[config.mk]
export PLATFORM = asap7
export DESIGN_NAME = hours_counter_cfg
export DESIGN_NICKNAME = d
export VERILOG_FILES = /design/src/rtl/hours_counter_cfg.sv
export SDC_FILE = /design/constraint.sdc
export NUM_CORES = 1
export LEC_CHECK = 0
export ABC_AREA = 0
export BUFFER_PORTS_ARGS = -buffer_cell BUFx2_ASAP7_75t_R
export CORE_AREA = 1 1 6 9.8
export CORNER = WC
export DETAILED_ROUTE_END_ITERATION = 12
export DIE_AREA = 0 0 7 10.8
export HOLD_SLACK_MARGIN = 10.0
export PLACE_DENSITY_LB_ADDON = 0.15
export SYNTH_ARGS = -nofsm -noshare
export SYNTH_HDL_FRONTEND = slang
export SYNTH_SLANG_ARGS = --single-unit
[constraint.sdc]
# times in ps, capacitances in fF
create_clock -name clk -period 719 [get_ports clk]
set_clock_uncertainty 15 [all_clocks]
set_input_delay 0 -clock clk [delete_from_list [all_inputs] [get_ports clk]]
set_output_delay 0 -clock clk [all_outputs]
set_load 0.5 [all_outputs]
[src/rtl/hours_counter_cfg.sv]
// BCD hours counter with runtime 12/24h display, validated load, set-mode adjust
// and a registered day-carry pulse on the tick-driven 23->0 wrap.
module hours_counter_cfg #(
  parameter int unsigned RESET_HOUR = 0,
  parameter bit          ENABLE_12H = 1'b1
) (
  input  logic       clk,
  input  logic       reset,
  input  logic       enable,
  input  logic       mode_12h,
  input  logic       adj_up,
  input  logic       adj_down,
  input  logic       load,
  input  logic [3:0] load_tens,
  input  logic [3:0] load_units,
  input  logic       load_pm,
  output logic [3:0] tens,
  output logic [3:0] units,
  output logic       pm,
  output logic       day_carry,
  output logic       load_err
);

  if (RESET_HOUR > 23) begin : g_bad_reset_hour
    $error("hours_counter_cfg: RESET_HOUR must be in 0..23");
  end

  localparam logic [4:0] RST_H     = 5'(RESET_HOUR);
  localparam logic [3:0] RST_TENS  = 4'(RESET_HOUR / 10);
  localparam logic [3:0] RST_UNITS = 4'(RESET_HOUR % 10);
  localparam logic       RST_PM    = (RESET_HOUR >= 12);

  logic [4:0] h, h_next;
  logic       dc_next, le_next;
  logic       m12;
  logic [7:0] load_val;
  logic       digits_ok, load_ok;
  logic [4:0] load_h;
  logic [3:0] tens_next, units_next;

  function automatic logic [7:0] to_bcd(input logic [4:0] v);
    logic [4:0] t;
    logic [4:0] u;
    if (v >= 5'd20)      t = 5'd2;
    else if (v >= 5'd10) t = 5'd1;
    else                 t = 5'd0;
    u = v - 5'(t * 5'd10);
    return {t[3:0], u[3:0]};
  endfunction

  assign m12 = mode_12h & ENABLE_12H;

  // 8 bits: two unchecked nibbles can reach 165 before validation rejects them.
  assign load_val  = 8'(load_tens) * 8'd10 + 8'(load_units);
  assign digits_ok = (load_tens <= 4'd9) && (load_units <= 4'd9);

  always_comb begin
    load_ok = 1'b0;
    load_h  = 5'd0;
    if (m12) begin
      load_ok = digits_ok && (load_val >= 8'd1) && (load_val <= 8'd12);
      load_h  = ((load_val == 8'd12) ? 5'd0 : load_val[4:0]) + (load_pm ? 5'd12 : 5'd0);
    end else begin
      load_ok = digits_ok && (load_val <= 8'd23);
      load_h  = load_val[4:0];
    end
  end

  always_comb begin
    h_next  = h;
    dc_next = 1'b0;
    le_next = 1'b0;
    if (h > 5'd23) begin
      h_next = 5'd0;
    end else if (load) begin
      if (load_ok) h_next  = load_h;
      else         le_next = 1'b1;
    end else if (adj_up || adj_down) begin
      if (adj_up && !adj_down)      h_next = (h == 5'd23) ? 5'd0 : h + 5'd1;
      else if (adj_down && !adj_up) h_next = (h == 5'd0) ? 5'd23 : h - 5'd1;
    end else if (enable) begin
      if (h == 5'd23) begin
        h_next  = 5'd0;
        dc_next = 1'b1;
      end else begin
        h_next = h + 5'd1;
      end
    end
  end

  // Display is encoded from the next hour so outputs track h with no extra cycle.
  always_comb begin
    logic [4:0] d;
    d = h_next;
    if (m12) begin
      if (h_next == 5'd0 || h_next == 5'd12) d = 5'd12;
      else if (h_next > 5'd12)               d = h_next - 5'd12;
    end
    {tens_next, units_next} = to_bcd(d);
  end

  always_ff @(posedge clk or posedge reset) begin
    if (reset) begin
      h         <= RST_H;
      tens      <= RST_TENS;
      units     <= RST_UNITS;
      pm        <= RST_PM;
      day_carry <= 1'b0;
      load_err  <= 1'b0;
    end else begin
      h         <= h_next;
      tens      <= tens_next;
      units     <= units_next;
      pm        <= (h_next >= 5'd12);
      day_carry <= dc_next;
      load_err  <= le_next;
    end
  end

endmodule

* Word level (Yosys, flattened, before mapping)
Cells that the tools add are included.
** Word-level totals
- Latch bits :: 0
- Register bits after elaboration :: 16
- ROM bits :: 0
- RAM bits :: 0
- Input port bits :: 16
- Output and inout port bits :: 11
- Memories kept :: 0
** Operators by class
- Div/mod/pow operators :: 0
- Multiplexer cells :: 26
- Shift-type cells :: 0
- $mul :: 2
- Eq/ne operators :: 3
- Reductions and logical operators :: 12
- Bitwise logic cells :: 0
- Add/subtract/negate cells :: 6
- $lt $le $gt $ge :: 10
** Operators by type and width (number)
- $mux W5 :: 14
- $ge A5 B4 Y1 const B :: 2
- $logic_not A5 Y1 :: 2
- $mux W1 :: 10
- $add A8 B4 Y8 :: 1
- $eq A8 B4 Y1 const B :: 1
- $ge A8 B1 Y1 const B :: 1
- $le A4 B4 Y1 const B :: 2
- $le A8 B4 Y1 const B :: 1
- $le A8 B5 Y1 const B :: 1
- $mul A4 B3 Y7 const B :: 1
- $logic_and A1 B1 Y1 :: 6
- $add A5 B1 Y5 const B :: 1
- $add A5 B4 Y5 :: 1
- $eq A5 B4 Y1 const B :: 1
- $eq A5 B5 Y1 const B :: 1
- $ge A5 B5 Y1 const B :: 1
- $gt A5 B4 Y1 const B :: 1
- $gt A5 B5 Y1 const B :: 1
- $sub A5 B1 Y5 const B :: 1
- $sub A5 B4 Y5 const B :: 1
- $mux W4 :: 1
- $sub A4 B4 Y4 :: 1
- $mul A2 B3 Y3 const B :: 1
- other kinds (3) :: 5

* Longest topological paths before layout
Gate-level depths: netlist of run 1.
- Depth in word-level cells :: 18
- Depth in mapped cells :: 15
- Gate-level depth less buffers :: 14

* Worst setup path before layout of run 1
Ideal clock, no wire load.
- Path type :: in2reg
- Start :: input port load_units[1]
- End :: register units[1]
- Path slack :: -34.9 ps
- Required time :: 692.1 ps
- Stages on the path :: 14
- Path buffers :: 0
- Data arrival time :: 726.9 ps
- Path through :: AND2x2 > FAx1 > INVx1 > OR4x1 > OA21x2 > AO32x1 > AO21x1 > AO21x2 > NAND2x2 > INVx4 > OR2x2 > OR4x1 > AO33x2 > AO21x2
** On the way
- Word-level cells in the longest chain between the ends :: 17
- Elaborated cells between the ends (all ways) :: 31
- Those cells by class :: 4 x add/sub; 1 x mul; 7 x order compare; 2 x eq/ne; 11 x mux; 6 x reduce/logical
** Ends and longest elaborated chain
- start: declaration :: line 15 : input logic [3:0] load_units,
- $add A8 B4 Y8 or $le A4 B4 Y1 (tied branches) :: line 54, 55
- $eq A8 B4 Y1 (tied with other cells) :: line 62 : load_h = ((load_val == 8'd12) ? 5'd0 : load_val[4:0]) + (load_pm ? 5'd12 : 5'd0);
- $mux W5 or $logic_and A1 B1 Y1 (tied branches) :: line 62, 61
- $add A5 B4 Y5 or $logic_and A1 B1 Y1 (tied branches) :: line 62, 61
- $mux W5 or $mux W1 (tied branches) :: line 60 : if (m12) begin
- $mux W5 (*) :: line 76 : if (load_ok) h_next = load_h;
- $mux W5 (*) :: line 75 : end else if (load) begin
- $mux W5 (*) :: line 73 : if (h > 5'd23) begin
- via h_next[1] :: line 33 : logic [4:0] h, h_next;
- [2 not listed]
- $mux W5 :: line 96 : if (h_next == 5'd0 || h_next == 5'd12) d = 5'd12;
- $mux W5 (*) :: line 95 : if (m12) begin
- $ge A5 B4 Y1 :: line 45 : else if (v >= 5'd10) t = 5'd1;
- $mux W1 :: line 45
- $mux W2 :: line 44 : if (v >= 5'd20) t = 5'd2;
- $mul A2 B3 Y3 :: line 47 : u = v - 5'(t * 5'd10);
- $sub A4 B4 Y4 (*) :: line 47
- via units_next[1] :: line 39 : logic [3:0] tens_next, units_next;
- end signal: assignment :: line 113 : units <= units_next;
- end: declaration :: line 18 : output logic [3:0] units,
The timed path passes the listed nets; every way through them passes the cells marked *.

* Worst setup path after layout of run 1
Same ends and word-level chain as after synthesis.

==> flow_metrics.env, run 1 <==
export IMPL_critPathSlowestCell="OR5x1"
export IMPL_maxSlewViolCount=0
export IMPL_path_cells="BUFx2 -> AND2x4 -> FAx1 -> FAx1 -> BUFx3 -> INVx1 -> OR4x1 -> OR5x1 -> AND3x1 -> AO221x1 -> INVx2 -> AND3x1 -> AOI211x1 -> AO33x2 -> AO21x2"
export IMPL_finalHoldViolations=0
export IMPL_rows=32
export IMPL_cts_resized_gates=0
export IMPL_critPathKind="input pin to flop"
export IMPL_cp_start_kind="input pin"
export IMPL_holdWs_ps=11.8
export IMPL_dpl_instance_area_sq_um=27.0
export IMPL_min_path_type="input pin to async pin"
export IMPL_area_growth_pct=32.6
export IMPL_relSlewSlack_pct=63.2
export IMPL_route_detailed_drc=0
export IMPL_die_x_um=7
export IMPL_hold_buffers=11
export IMPL_switching_power_mw=0.0588
export IMPL_clock_latency_ps=61
export IMPL_grt_pass1_wl_um=774
export IMPL_tritoncts="done"
export IMPL_cts_root_buf="BUFx2"
export IMPL_drt_iter0_markers=49
export IMPL_gp_congestion=0.511
export IMPL_outcome="finished, final reports clean"
export IMPL_final_cell_mix="BUFx2, INVx1, NAND2x1, DFFASRHQNx1, TIEHIx1"
export IMPL_setup_violations=0
export IMPL_cp_slowest_stage_delay_ps=81
export IMPL_internal_power_mw=0.0858
export IMPL_hpwl_um=405
export IMPL_peakVddDrop_v=0.00271
export IMPL_cellPowerDensity_mw_per_mm2=5130
export IMPL_synth_distinct_cells=38
export IMPL_cp_arrival_ps=729
export IMPL_syn_avg_cell_area_sq_um=0.118
export IMPL_layout_nets=271
export IMPL_wl_um=455
export IMPL_diodes=0
export IMPL_clock_power_share_pct=9.0
export IMPL_num_io_pins=27
export IMPL_leakagePower_nw=269
export IMPL_netlist_area_sq_um=21.3
export IMPL_grt_ovfl_total=0
export IMPL_grt_max_degree=15
export IMPL_cts_sinks=13
export IMPL_pwr_share_comb_pct=69.3
export IMPL_cp_required_ps=757
export IMPL_port_buffers=24
export IMPL_vias=1864
export IMPL_maxCapViolations=0
export IMPL_p_seq_share_pct=21.7
export IMPL_die_height_um=10.8
export IMPL_clkTransAtPathRegs_ps=33
export IMPL_yosysSeqAreaShare_pct=23.2
export IMPL_start_util_pct=49.6
export IMPL_ys_ff_latch=13
export IMPL_worst_setup_path_end_kind="flop"
export IMPL_ys_warn_count=1
export IMPL_fmax_ghz=1.45
export IMPL_period_needed_ps=691
export IMPL_finalInstanceArea_sq_um=28.2
export IMPL_final_common_cell="BUFx2"
export IMPL_htreeDepth=1
export IMPL_crit_fanout=5
export IMPL_cts_setup_buffers=0
export IMPL_firstDrtPassIters=4
export IMPL_period_share_pct=96.0
export IMPL_drtAntennaViolNets=0
export IMPL_swShare_pct=40.6
export IMPL_crit_family="simple AND/OR/NAND/NOR gates"
export IMPL_critPathBufInv=4
export IMPL_rsz0062_at_grt="false"
export IMPL_viasPerCell=5.90
export IMPL_grt_use_total_pct=7.80
export IMPL_cts_path_max_buffers=2
export IMPL_dieArea_sq_um=75.6
export IMPL_dp_cells=301
export IMPL_worstMarginPinSlew_ps=118
export IMPL_core_area_sq_um=42.9
export IMPL_cts_buffers=3
export IMPL_final_cells=316
export IMPL_netlist_instances=181
export IMPL_wl_per_cell_um=1.44
export IMPL_grt_pass1_vias=1924
export IMPL_drive_above_1_share_pct=41.7
==> stage by stage <==
step	utilization (%)	worst slack, ps	TNS (ps)	power [mW]
3_5_place_dp	62.9	-36.6	-134	0.131
3_3_place_gp	62.9	-31.4	-115	0.130
4_1_cts	65.7	28.7	0	0.145
2_1_floorplan	-	-29.6	-47.8	0.104
6_report	65.7	28.4	0	0.145
5_1_grt	65.7	1.84	0	0.151
==> Yosys cell counts <==
cell type	count	share of area, %
NAND2x1	13	5.3
DFFASRHQNx1	13	23
TIEHIx1	1	0.21
AO21x2	2	0.96
AND2x2	11	4.5
OA21x2	6	2.9
BUFx2	7	2.4
AND2x4	1	0.69
INVx2	1	0.27
AO22x1	2	1.2
AND5x1	1	0.55
INVx1	25	5.1
NOR3x1	2	1.5
XNOR2x1	2	1.6
AOI21x1	3	1.6
OA33x2	1	0.69
FAx1	2	1.9
OR5x1	1	0.55
AND3x1	12	4.9
NAND2x2	1	0.69
NOR2x1	8	3.3
AO33x2	1	0.69
XOR2x2	3	2.3
TIELOx1	1	0.21
OAI21x1	4	2.2
OA211x2	2	1.1
MAJx2	1	0.62
OR4x1	6	2.9
AO21x1	12	4.9
OR2x2	6	2.5
XNOR2x2	3	2.3
OR3x1	10	4.1
AO221x1	6	4.1
AO32x1	3	1.6
INVx4	1	0.41
AOI221x1	2	1.9
NAND3x1	2	1.5
AOI211x1	3	2.5
==> per-layer routing <==
layer  part of all wire (%)  track usage [%]  vias to the layer above  wire, um
M7                        0                0                        -         0
M6                        0                0                        0         0
M5                      4.0             2.51                        0        18
M4                      5.5             1.48                       20        25
M3                       64             21.3                       81       289
M2                       27             11.5                     1010       121
M1                        -                -                      753         -
==> worst min-delay path: stages <==
cell and delay [ps]:
BUFx2 23, BUFx2 26, BUFx2 26, BUFx2 26
INVx1 31
==> power groups by stage <==
stage / clock network [mW] / logic [mW] / registers, mW
3_3_place_gp: 0 / 0.0977 / 0.0319
4_1_cts: 0.0131 / 0.100 / 0.0316
3_5_place_dp: 0 / 0.0996 / 0.0319
5_1_grt: 0.0138 / 0.105 / 0.0321
2_1_floorplan: 0 / 0.0731 / 0.0305
6_report: 0.0130 / 0.100 / 0.0315
==> final cells by class <==
| cell class | instances | area [sq um] |
|---|---|---|
| clock buffers | 4 | 0.423 |
| fillers | 279 | 14.7 |
| inverters | 27 | 1.24 |
| multi-input cells | 132 | 14.6 |
| flip-flops and latches | 13 | 4.93 |
| well taps | 64 | 1.87 |
| tie cells | 15 | 0.656 |
| repair buffers | 61 | 4.53 |
==> flip-flops by register name, summed over array words and instances, names as in the netlist <==
name	count
h	4
units	4
tens	2
load_err	1
pm	1
day_carry	1
==> worst paths after layout <==
check | from | endpoint | slack, ps | cells after the start
min | reset | units[1] | 12 | 5
min in group clk | mode_12h | tens[1] | 23 | 4
max reg2reg | units[0] | units[1] | 67 | 11
max in group asynchronous | reset | day_carry | 591 | 6
min reg2reg | h[4] | day_carry | 143 | 3
max | load_units[1] | units[1] | 28 | 15
==> cell families (layout without fill, tap and decap cells) <==
family | count (synthesis) | in the layout | share of synthesized area [%]
AND/OR/NAND/NOR | 74 | 74 | 33.0
AO/OA/AOI/OAI | 47 | 47 | 26.5
flip-flops | 13 | 13 | 23.2
XOR/XNOR | 8 | 8 | 6.17
adder cells (fa/ha/maj) | 3 | 3 | 2.54
buffers and inverters | 34 | 92 | 8.22
other | 2 | 15 | 0.411
(Power assumes the default switching activity.)
==> run 2, diff against run 1 <==
--- a/config.mk
+++ b/config.mk
@@ -7,12 +7,15 @@
 export LEC_CHECK = 0
 export ABC_AREA = 0
 export BUFFER_PORTS_ARGS = -buffer_cell BUFx2_ASAP7_75t_R
-export CORE_AREA = 1 1 6 9.8
+export CELL_PAD_IN_SITES_DETAIL_PLACEMENT = 0
+export CELL_PAD_IN_SITES_GLOBAL_PLACEMENT = 1
+export CORE_AREA = 1 1 6.7 11
 export CORNER = WC
 export DETAILED_ROUTE_END_ITERATION = 12
-export DIE_AREA = 0 0 7 10.8
+export DIE_AREA = 0 0 7.7 12
 export HOLD_SLACK_MARGIN = 10.0
 export PLACE_DENSITY_LB_ADDON = 0.15
+export SLEW_MARGIN = 20
 export SYNTH_ARGS = -nofsm -noshare
 export SYNTH_HDL_FRONTEND = slang
 export SYNTH_SLANG_ARGS = --single-unit
==> run 2 against run 1 <==
Count of clock-buffer cells in the layout is the same. Sequential share of layout area shrank 0.090 points. Total power fell by 2.8%. Via count shrank 0.86%. Worst hold slack got worse by 1.9 ps. Utilization fell by 14 points. Register-to-register slack improved by 16 ps. Non-clock buffer count down 1. Worst setup slack better by 1.5 ps. Wire length increased by 5.3%. Clock power decreased by 29%. Die area is 22% higher. Largest cell class unchanged. Highest routed layer unchanged.
==> flow_metrics.env, run 2 (same netlist as run 1, synthesis figures left out) <==
export IMPL_drt_iter0_markers=42
export IMPL_p_seq_share_pct=22.6
export IMPL_outcome="finished, final reports clean"
export IMPL_drtAntennaViolNets=0
export IMPL_peakVddDrop_v=0.00236
export IMPL_cp_required_ps=757
export IMPL_clock_power_share_pct=6.6
export IMPL_fillCellCount=347
export IMPL_die_x_um=7.70
export IMPL_min_path_type="input pin to async pin"
export IMPL_cts_buffers=3
export IMPL_crit_fanout=5
export IMPL_worstReg2RegEnd="units[1]"
export IMPL_cts_sinks=13
export IMPL_maxSlewViolCount=0
export IMPL_rows=36
export IMPL_internal_power_mw=0.0821
export IMPL_diodes=0
export IMPL_worst_setup_path_end_kind="flop"
export IMPL_path_cells="BUFx2 -> AND2x4 -> FAx1 -> FAx1 -> BUFx3 -> INVx1 -> BUFx3 -> OR3x1 -> AO32x1 -> AO21x1 -> AO21x2 -> NAND2x2 -> INVx4 -> OR2x2 -> OR4x1 -> AO33x2 -> AO21x2"
export IMPL_switching_power_mw=0.0585
export IMPL_rsz0062_at_grt="false"
export IMPL_htreeDepth=1
export IMPL_dieArea_sq_um=92.4
export IMPL_cts_path_max_buffers=2
export IMPL_grt_max_degree=15
export IMPL_cellPowerDensity_mw_per_mm2=4970
export IMPL_cts_root_buf="BUFx2"
export IMPL_finalInstanceArea_sq_um=28.4
export IMPL_critPathKind="input pin to flop"
export IMPL_dpl_instance_area_sq_um=27.4
export IMPL_viasPerCell=5.72
export IMPL_cp_start_kind="input pin"
export IMPL_vias=1848
export IMPL_worstMarginPinSlew_ps=154
export IMPL_grt_pass1_vias=1893
export IMPL_grt_ovfl_total=0
export IMPL_grt_pass1_wl_um=796
export IMPL_relSlewSlack_pct=52.0
export IMPL_area_growth_pct=33.3
export IMPL_r2r_cells=11
export IMPL_period_share_pct=95.8
export IMPL_timing_setup_tns_ps=0
export IMPL_final_cell_mix="BUFx2, INVx1, NAND2x1, DFFASRHQNx1, TIEHIx1"
export IMPL_drive_above_1_share_pct=41.4
export IMPL_wl_per_cell_um=1.48
export IMPL_clock_latency_ps=59
export IMPL_die_height_um=12
export IMPL_final_common_cell="BUFx2"
export IMPL_swShare_pct=41.5
export IMPL_route_detailed_drc=0
export IMPL_fmax_ghz=1.45
export IMPL_reg_largest_list="h: 4 flops, units: 4 flops, tens: 2 flops"
export IMPL_tritoncts="done"
export IMPL_wl_um=479
export IMPL_dp_cells=310
export IMPL_period_needed_ps=689
export IMPL_num_io_pins=27
export IMPL_maxCapViolations=0
export IMPL_cp_slowest_stage_delay_ps=82
export IMPL_setup_violations=0
export IMPL_r2r_start="units[0]"
export IMPL_firstDrtPassIters=2
export IMPL_port_buffers=24
export IMPL_start_util_pct=38.6
export IMPL_core_area_sq_um=55.1
export IMPL_layout_nets=270
export IMPL_post_route_util_pct=51.5
export IMPL_pwr_share_comb_pct=70.9
export IMPL_finalHoldViolations=0
export IMPL_final_cells=323
export IMPL_grt_use_total_pct=6.52
export IMPL_leakagePower_nw=268
export IMPL_hpwl_um=423
export IMPL_ff2ff_setup_slack_ps=83
export IMPL_clkTransAtPathRegs_ps=33
export IMPL_cp_arrival_ps=727
export IMPL_critPathSlowestCell="FAx1"
export IMPL_gp_congestion=0.523
-- run 2: cell count changes in the layout (fill, tap and decap cells not counted), sizes merged --
cell | before | now
BUF | 65 | 64
-- run 2: how the worst max path moves through the flow --
stage               endpoint  cells past startpoint  slack, ps          start
floorplan           units[1]                     14        -30  load_units[1]
global placement    units[1]                     15        -26  load_units[1]
detailed placement  units[1]                     17        -35  load_units[1]
CTS                 units[1]                     17         32  load_units[1]
global route        units[1]                     15         11  load_units[1]
finish              units[1]                     17         30  load_units[1]
-- run 2: layer usage --
metal  share of wire [%]  GRT usage, %  up-vias  wire length [um]
M1                     -             -      750                 -
M2                    29          10.2     1006               137
M3                    63          16.8       72               301
M4                   4.4          1.17       20                21
M5                   4.0          2.30        0                19
M6                     0             0        0                 0
M7                     0             0        -                 0
-- run 2: area by class of cell --
| type | instances | area [sq um] | share of cell area, % |
|---|---|---|---|
| Multi-Input combinational cell | 132 | 14.6 | 51.4 |
| Sequential cell | 13 | 4.93 | 17.4 |
| Timing Repair Buffer | 60 | 4.58 | 16.1 |
| Tap cell | 72 | 2.10 | 7.40 |
| Inverter | 27 | 1.24 | 4.37 |
| Tie cell | 15 | 0.656 | 2.31 |
| Clock buffer | 4 | 0.292 | 1.03 |
-- run 2: power by group through the flow --
stage / combinational (mW) / clock, mW / sequential [mW]
after floorplan: 0.0731 / 0 / 0.0305
after global placement: 0.0980 / 0 / 0.0321
after detailed placement: 0.0995 / 0 / 0.0322
after CTS: 0.100 / 0.00945 / 0.0318
after global routing: 0.105 / 0.0100 / 0.0324
final: 0.0998 / 0.00927 / 0.0318
-- run 2: per-stage QoR --
step / total power [mW] / hold slack [ps] / setup WS [ps]
after detailed placement: 0.132 / 33.2 / -34.5
final: 0.141 / 9.90 / 29.9
after CTS: 0.141 / 11.1 / 31.5
after floorplan: 0.104 / -1.34 / -29.6
after global routing: 0.147 / 15.7 / 11.2
after global placement: 0.130 / 31.5 / -26.1
-- run 2: what timing repair did --
| item | in CTS | in global routing |
|---|---|---|
| hold buffers | 9 | 0 |
| hold endpoints to repair | 16 | 0 |
| resized for setup | 0 | 0 |
| setup buffers | 0 | 0 |
-- run 2: critical path: cells and delay by family --
kind                       cells  cell delay (ps)
AOI/OAI and AO/OA              5              246
and+or+nand+nor                5              206
adders and majority gates      2              136
buffers and inverters          5              136
==> run 3, diff against run 2 <==
==> constraint.sdc (replaced) <==
# times in ps, capacitances in fF
create_clock -name clk -period 560 [get_ports clk]
set_clock_uncertainty 15 [all_clocks]
set_input_delay 0 -clock clk [delete_from_list [all_inputs] [get_ports clk]]
set_output_delay 0 -clock clk [all_outputs]
set_load 0.5 [all_outputs]
==> run 3 against run 2 <==
The run now ends with setup timing unresolved. Clock power rose by 27%. Count of clock-buffer cells in the layout did not move. Utilization rose by 4.8 points. Critical endpoint unchanged.
==> flow_metrics.env, run 3 (same netlist as run 1, synthesis figures left out) <==
export IMPL_outcome="finished, violations left"
export IMPL_violations="setup timing"
export IMPL_area_growth_pct=45.8
export IMPL_worstSetupPathDepth=16
export IMPL_cts_sinks=13
export IMPL_htreeDepth=1
export IMPL_p_total_mw=0.197
export IMPL_grt_pass1_wl_um=861
export IMPL_num_io_pins=27
export IMPL_diodes=0
export IMPL_pre_cts_ws_ps=-195
export IMPL_period_share_pct=117
export IMPL_critPathSlowestCell="FAx1"
export IMPL_critPathBufInv=3
export IMPL_cellPowerDensity_mw_per_mm2=6350
export IMPL_cp_start_kind="input pin"
export IMPL_dp_cells=336
export IMPL_grt_pass1_vias=2077
export IMPL_clock_latency_ps=59
export IMPL_clkTransAtPathRegs_ps=33
export IMPL_r2r_start="units[0]"
export IMPL_hpwl_um=450
export IMPL_grt_ovfl_total=0
export IMPL_ff2ff_setup_slack_ps=-75
export IMPL_holdWs_ps=9.86
export IMPL_wl_um=509
export IMPL_grt_use_total_pct=7.03
export IMPL_post_route_util_pct=56.3
export IMPL_rsz0062_at_grt="true"
export IMPL_worstMarginPinSlew_ps=155
export IMPL_period_needed_ps=655
export IMPL_cp_arrival_ps=693
export IMPL_tritoncts="done"
export IMPL_port_buffers=24
export IMPL_cp_required_ps=597
export IMPL_crit_fanout=4
export IMPL_final_cell_mix="BUFx2, INVx1, NAND2x1, DFFASRHQNx1, TIEHIx1"
export IMPL_dieArea_sq_um=92.4
export IMPL_maxCapViolations=0
export IMPL_firstDrtPassIters=2
export IMPL_path_cells="BUFx12f -> AND2x4 -> FAx1 -> FAx1 -> BUFx3 -> OR4x1 -> OA21x2 -> AO32x1 -> AO21x1 -> AO21x2 -> NAND2x2 -> INVx4 -> OR2x2 -> OR4x1 -> AO33x2 -> AO21x2"
export IMPL_cts_buffers=3
export IMPL_cts_path_max_buffers=2
export IMPL_route_detailed_drc=0
export IMPL_reg_largest_list="h: 4 flops, units: 4 flops, tens: 2 flops"
export IMPL_min_path_type="input pin to async pin"
export IMPL_seqCellArea_sq_um=4.93
export IMPL_setup_violations=4
export IMPL_final_common_cell="BUFx2"
export IMPL_finalHoldViolations=0
export IMPL_maxSlewViolCount=0
export IMPL_worstReg2RegEnd="units[1]"
export IMPL_dpl_instance_area_sq_um=29.3
export IMPL_viasPerCell=5.48
export IMPL_layout_nets=301
export IMPL_worst_setup_path_end_kind="flop"
export IMPL_worst_slack_ps=-95.4
export IMPL_peakVddDrop_v=0.00350
export IMPL_rows=36
export IMPL_die_height_um=12
export IMPL_leakagePower_nw=313
export IMPL_timing_setup_tns_ps=-317
export IMPL_wl_per_cell_um=1.44
export IMPL_cts_root_buf="BUFx2"
export IMPL_grt_max_degree=15
export IMPL_vias=1941
export IMPL_r2r_cells=11
export IMPL_core_area_sq_um=55.1
export IMPL_drtAntennaViolNets=0
export IMPL_fmax_ghz=1.53
export IMPL_crit_family="compound AO/OA/AOI/OAI gates"
export IMPL_relSlewSlack_pct=51.7
export IMPL_drive_above_1_share_pct=48.6
export IMPL_die_x_um=7.70
export IMPL_finalInstanceArea_sq_um=31.0
export IMPL_start_util_pct=38.6
export IMPL_drt_iter0_markers=24
export IMPL_cp_slowest_stage_delay_ps=76
export IMPL_gp_congestion=0.537
export IMPL_critPathKind="input pin to flop"
export IMPL_final_cells=354
export IMPL_multiInputGateArea_sq_um=14.6
export IMPL_fillCellCount=322
## run 3: how the worst max path moves through the flow
stage,from,endpoint
2_1_floorplan,load_units[1],units[1]
3_3_place_gp,load_units[1],units[1]
3_5_place_dp,load_units[1],units[1]
4_1_cts,load_tens[0],units[1]
5_1_grt,load_tens[0],units[1]
6_report,load_tens[0],units[1]
## run 3: per-layer routing
layer,GRT usage (%),wire [um],vias to the layer above
M6,0,0,0
M7,0,0,-
M1,-,-,814
M3,18.8,327,64
M4,1.17,22,20
M2,10.8,143,1043
M5,1.95,15,0
## run 3: report_power, final
group / total (mW) / internal, mW / leakage [nW] / switching [mW]
Sequential: 0.0390 / 0.0329 / 29.5 / 0.00606
Combinational: 0.146 / 0.0790 / 279 / 0.0670
Clock: 0.0118 / 0.00562 / 3.77 / 0.00618
## run 3: layout make-up
class / count / share of cell area (%)
tap: 72 / 6.77
timing repair buffer: 91 / 23.2
sequential: 13 / 15.9
inverter: 27 / 4.04
multi-input combinational: 132 / 47.0
clock buffer: 4 / 0.940
tie: 15 / 2.12
## run 3: tightest hold or removal path, cell delays in order
cell and delay (ps):
BUFx2 23, BUFx2 26, BUFx2 26, INVx1 62
## run 3: what timing repair did
action | in CTS | in global routing
resized for setup | 13 | 3
setup endpoints to repair | 5 | 5
hold buffers | 7 | 0
setup buffers | 5 | 2
hold endpoints to repair | 15 | 0
pin swaps | 20 | 7
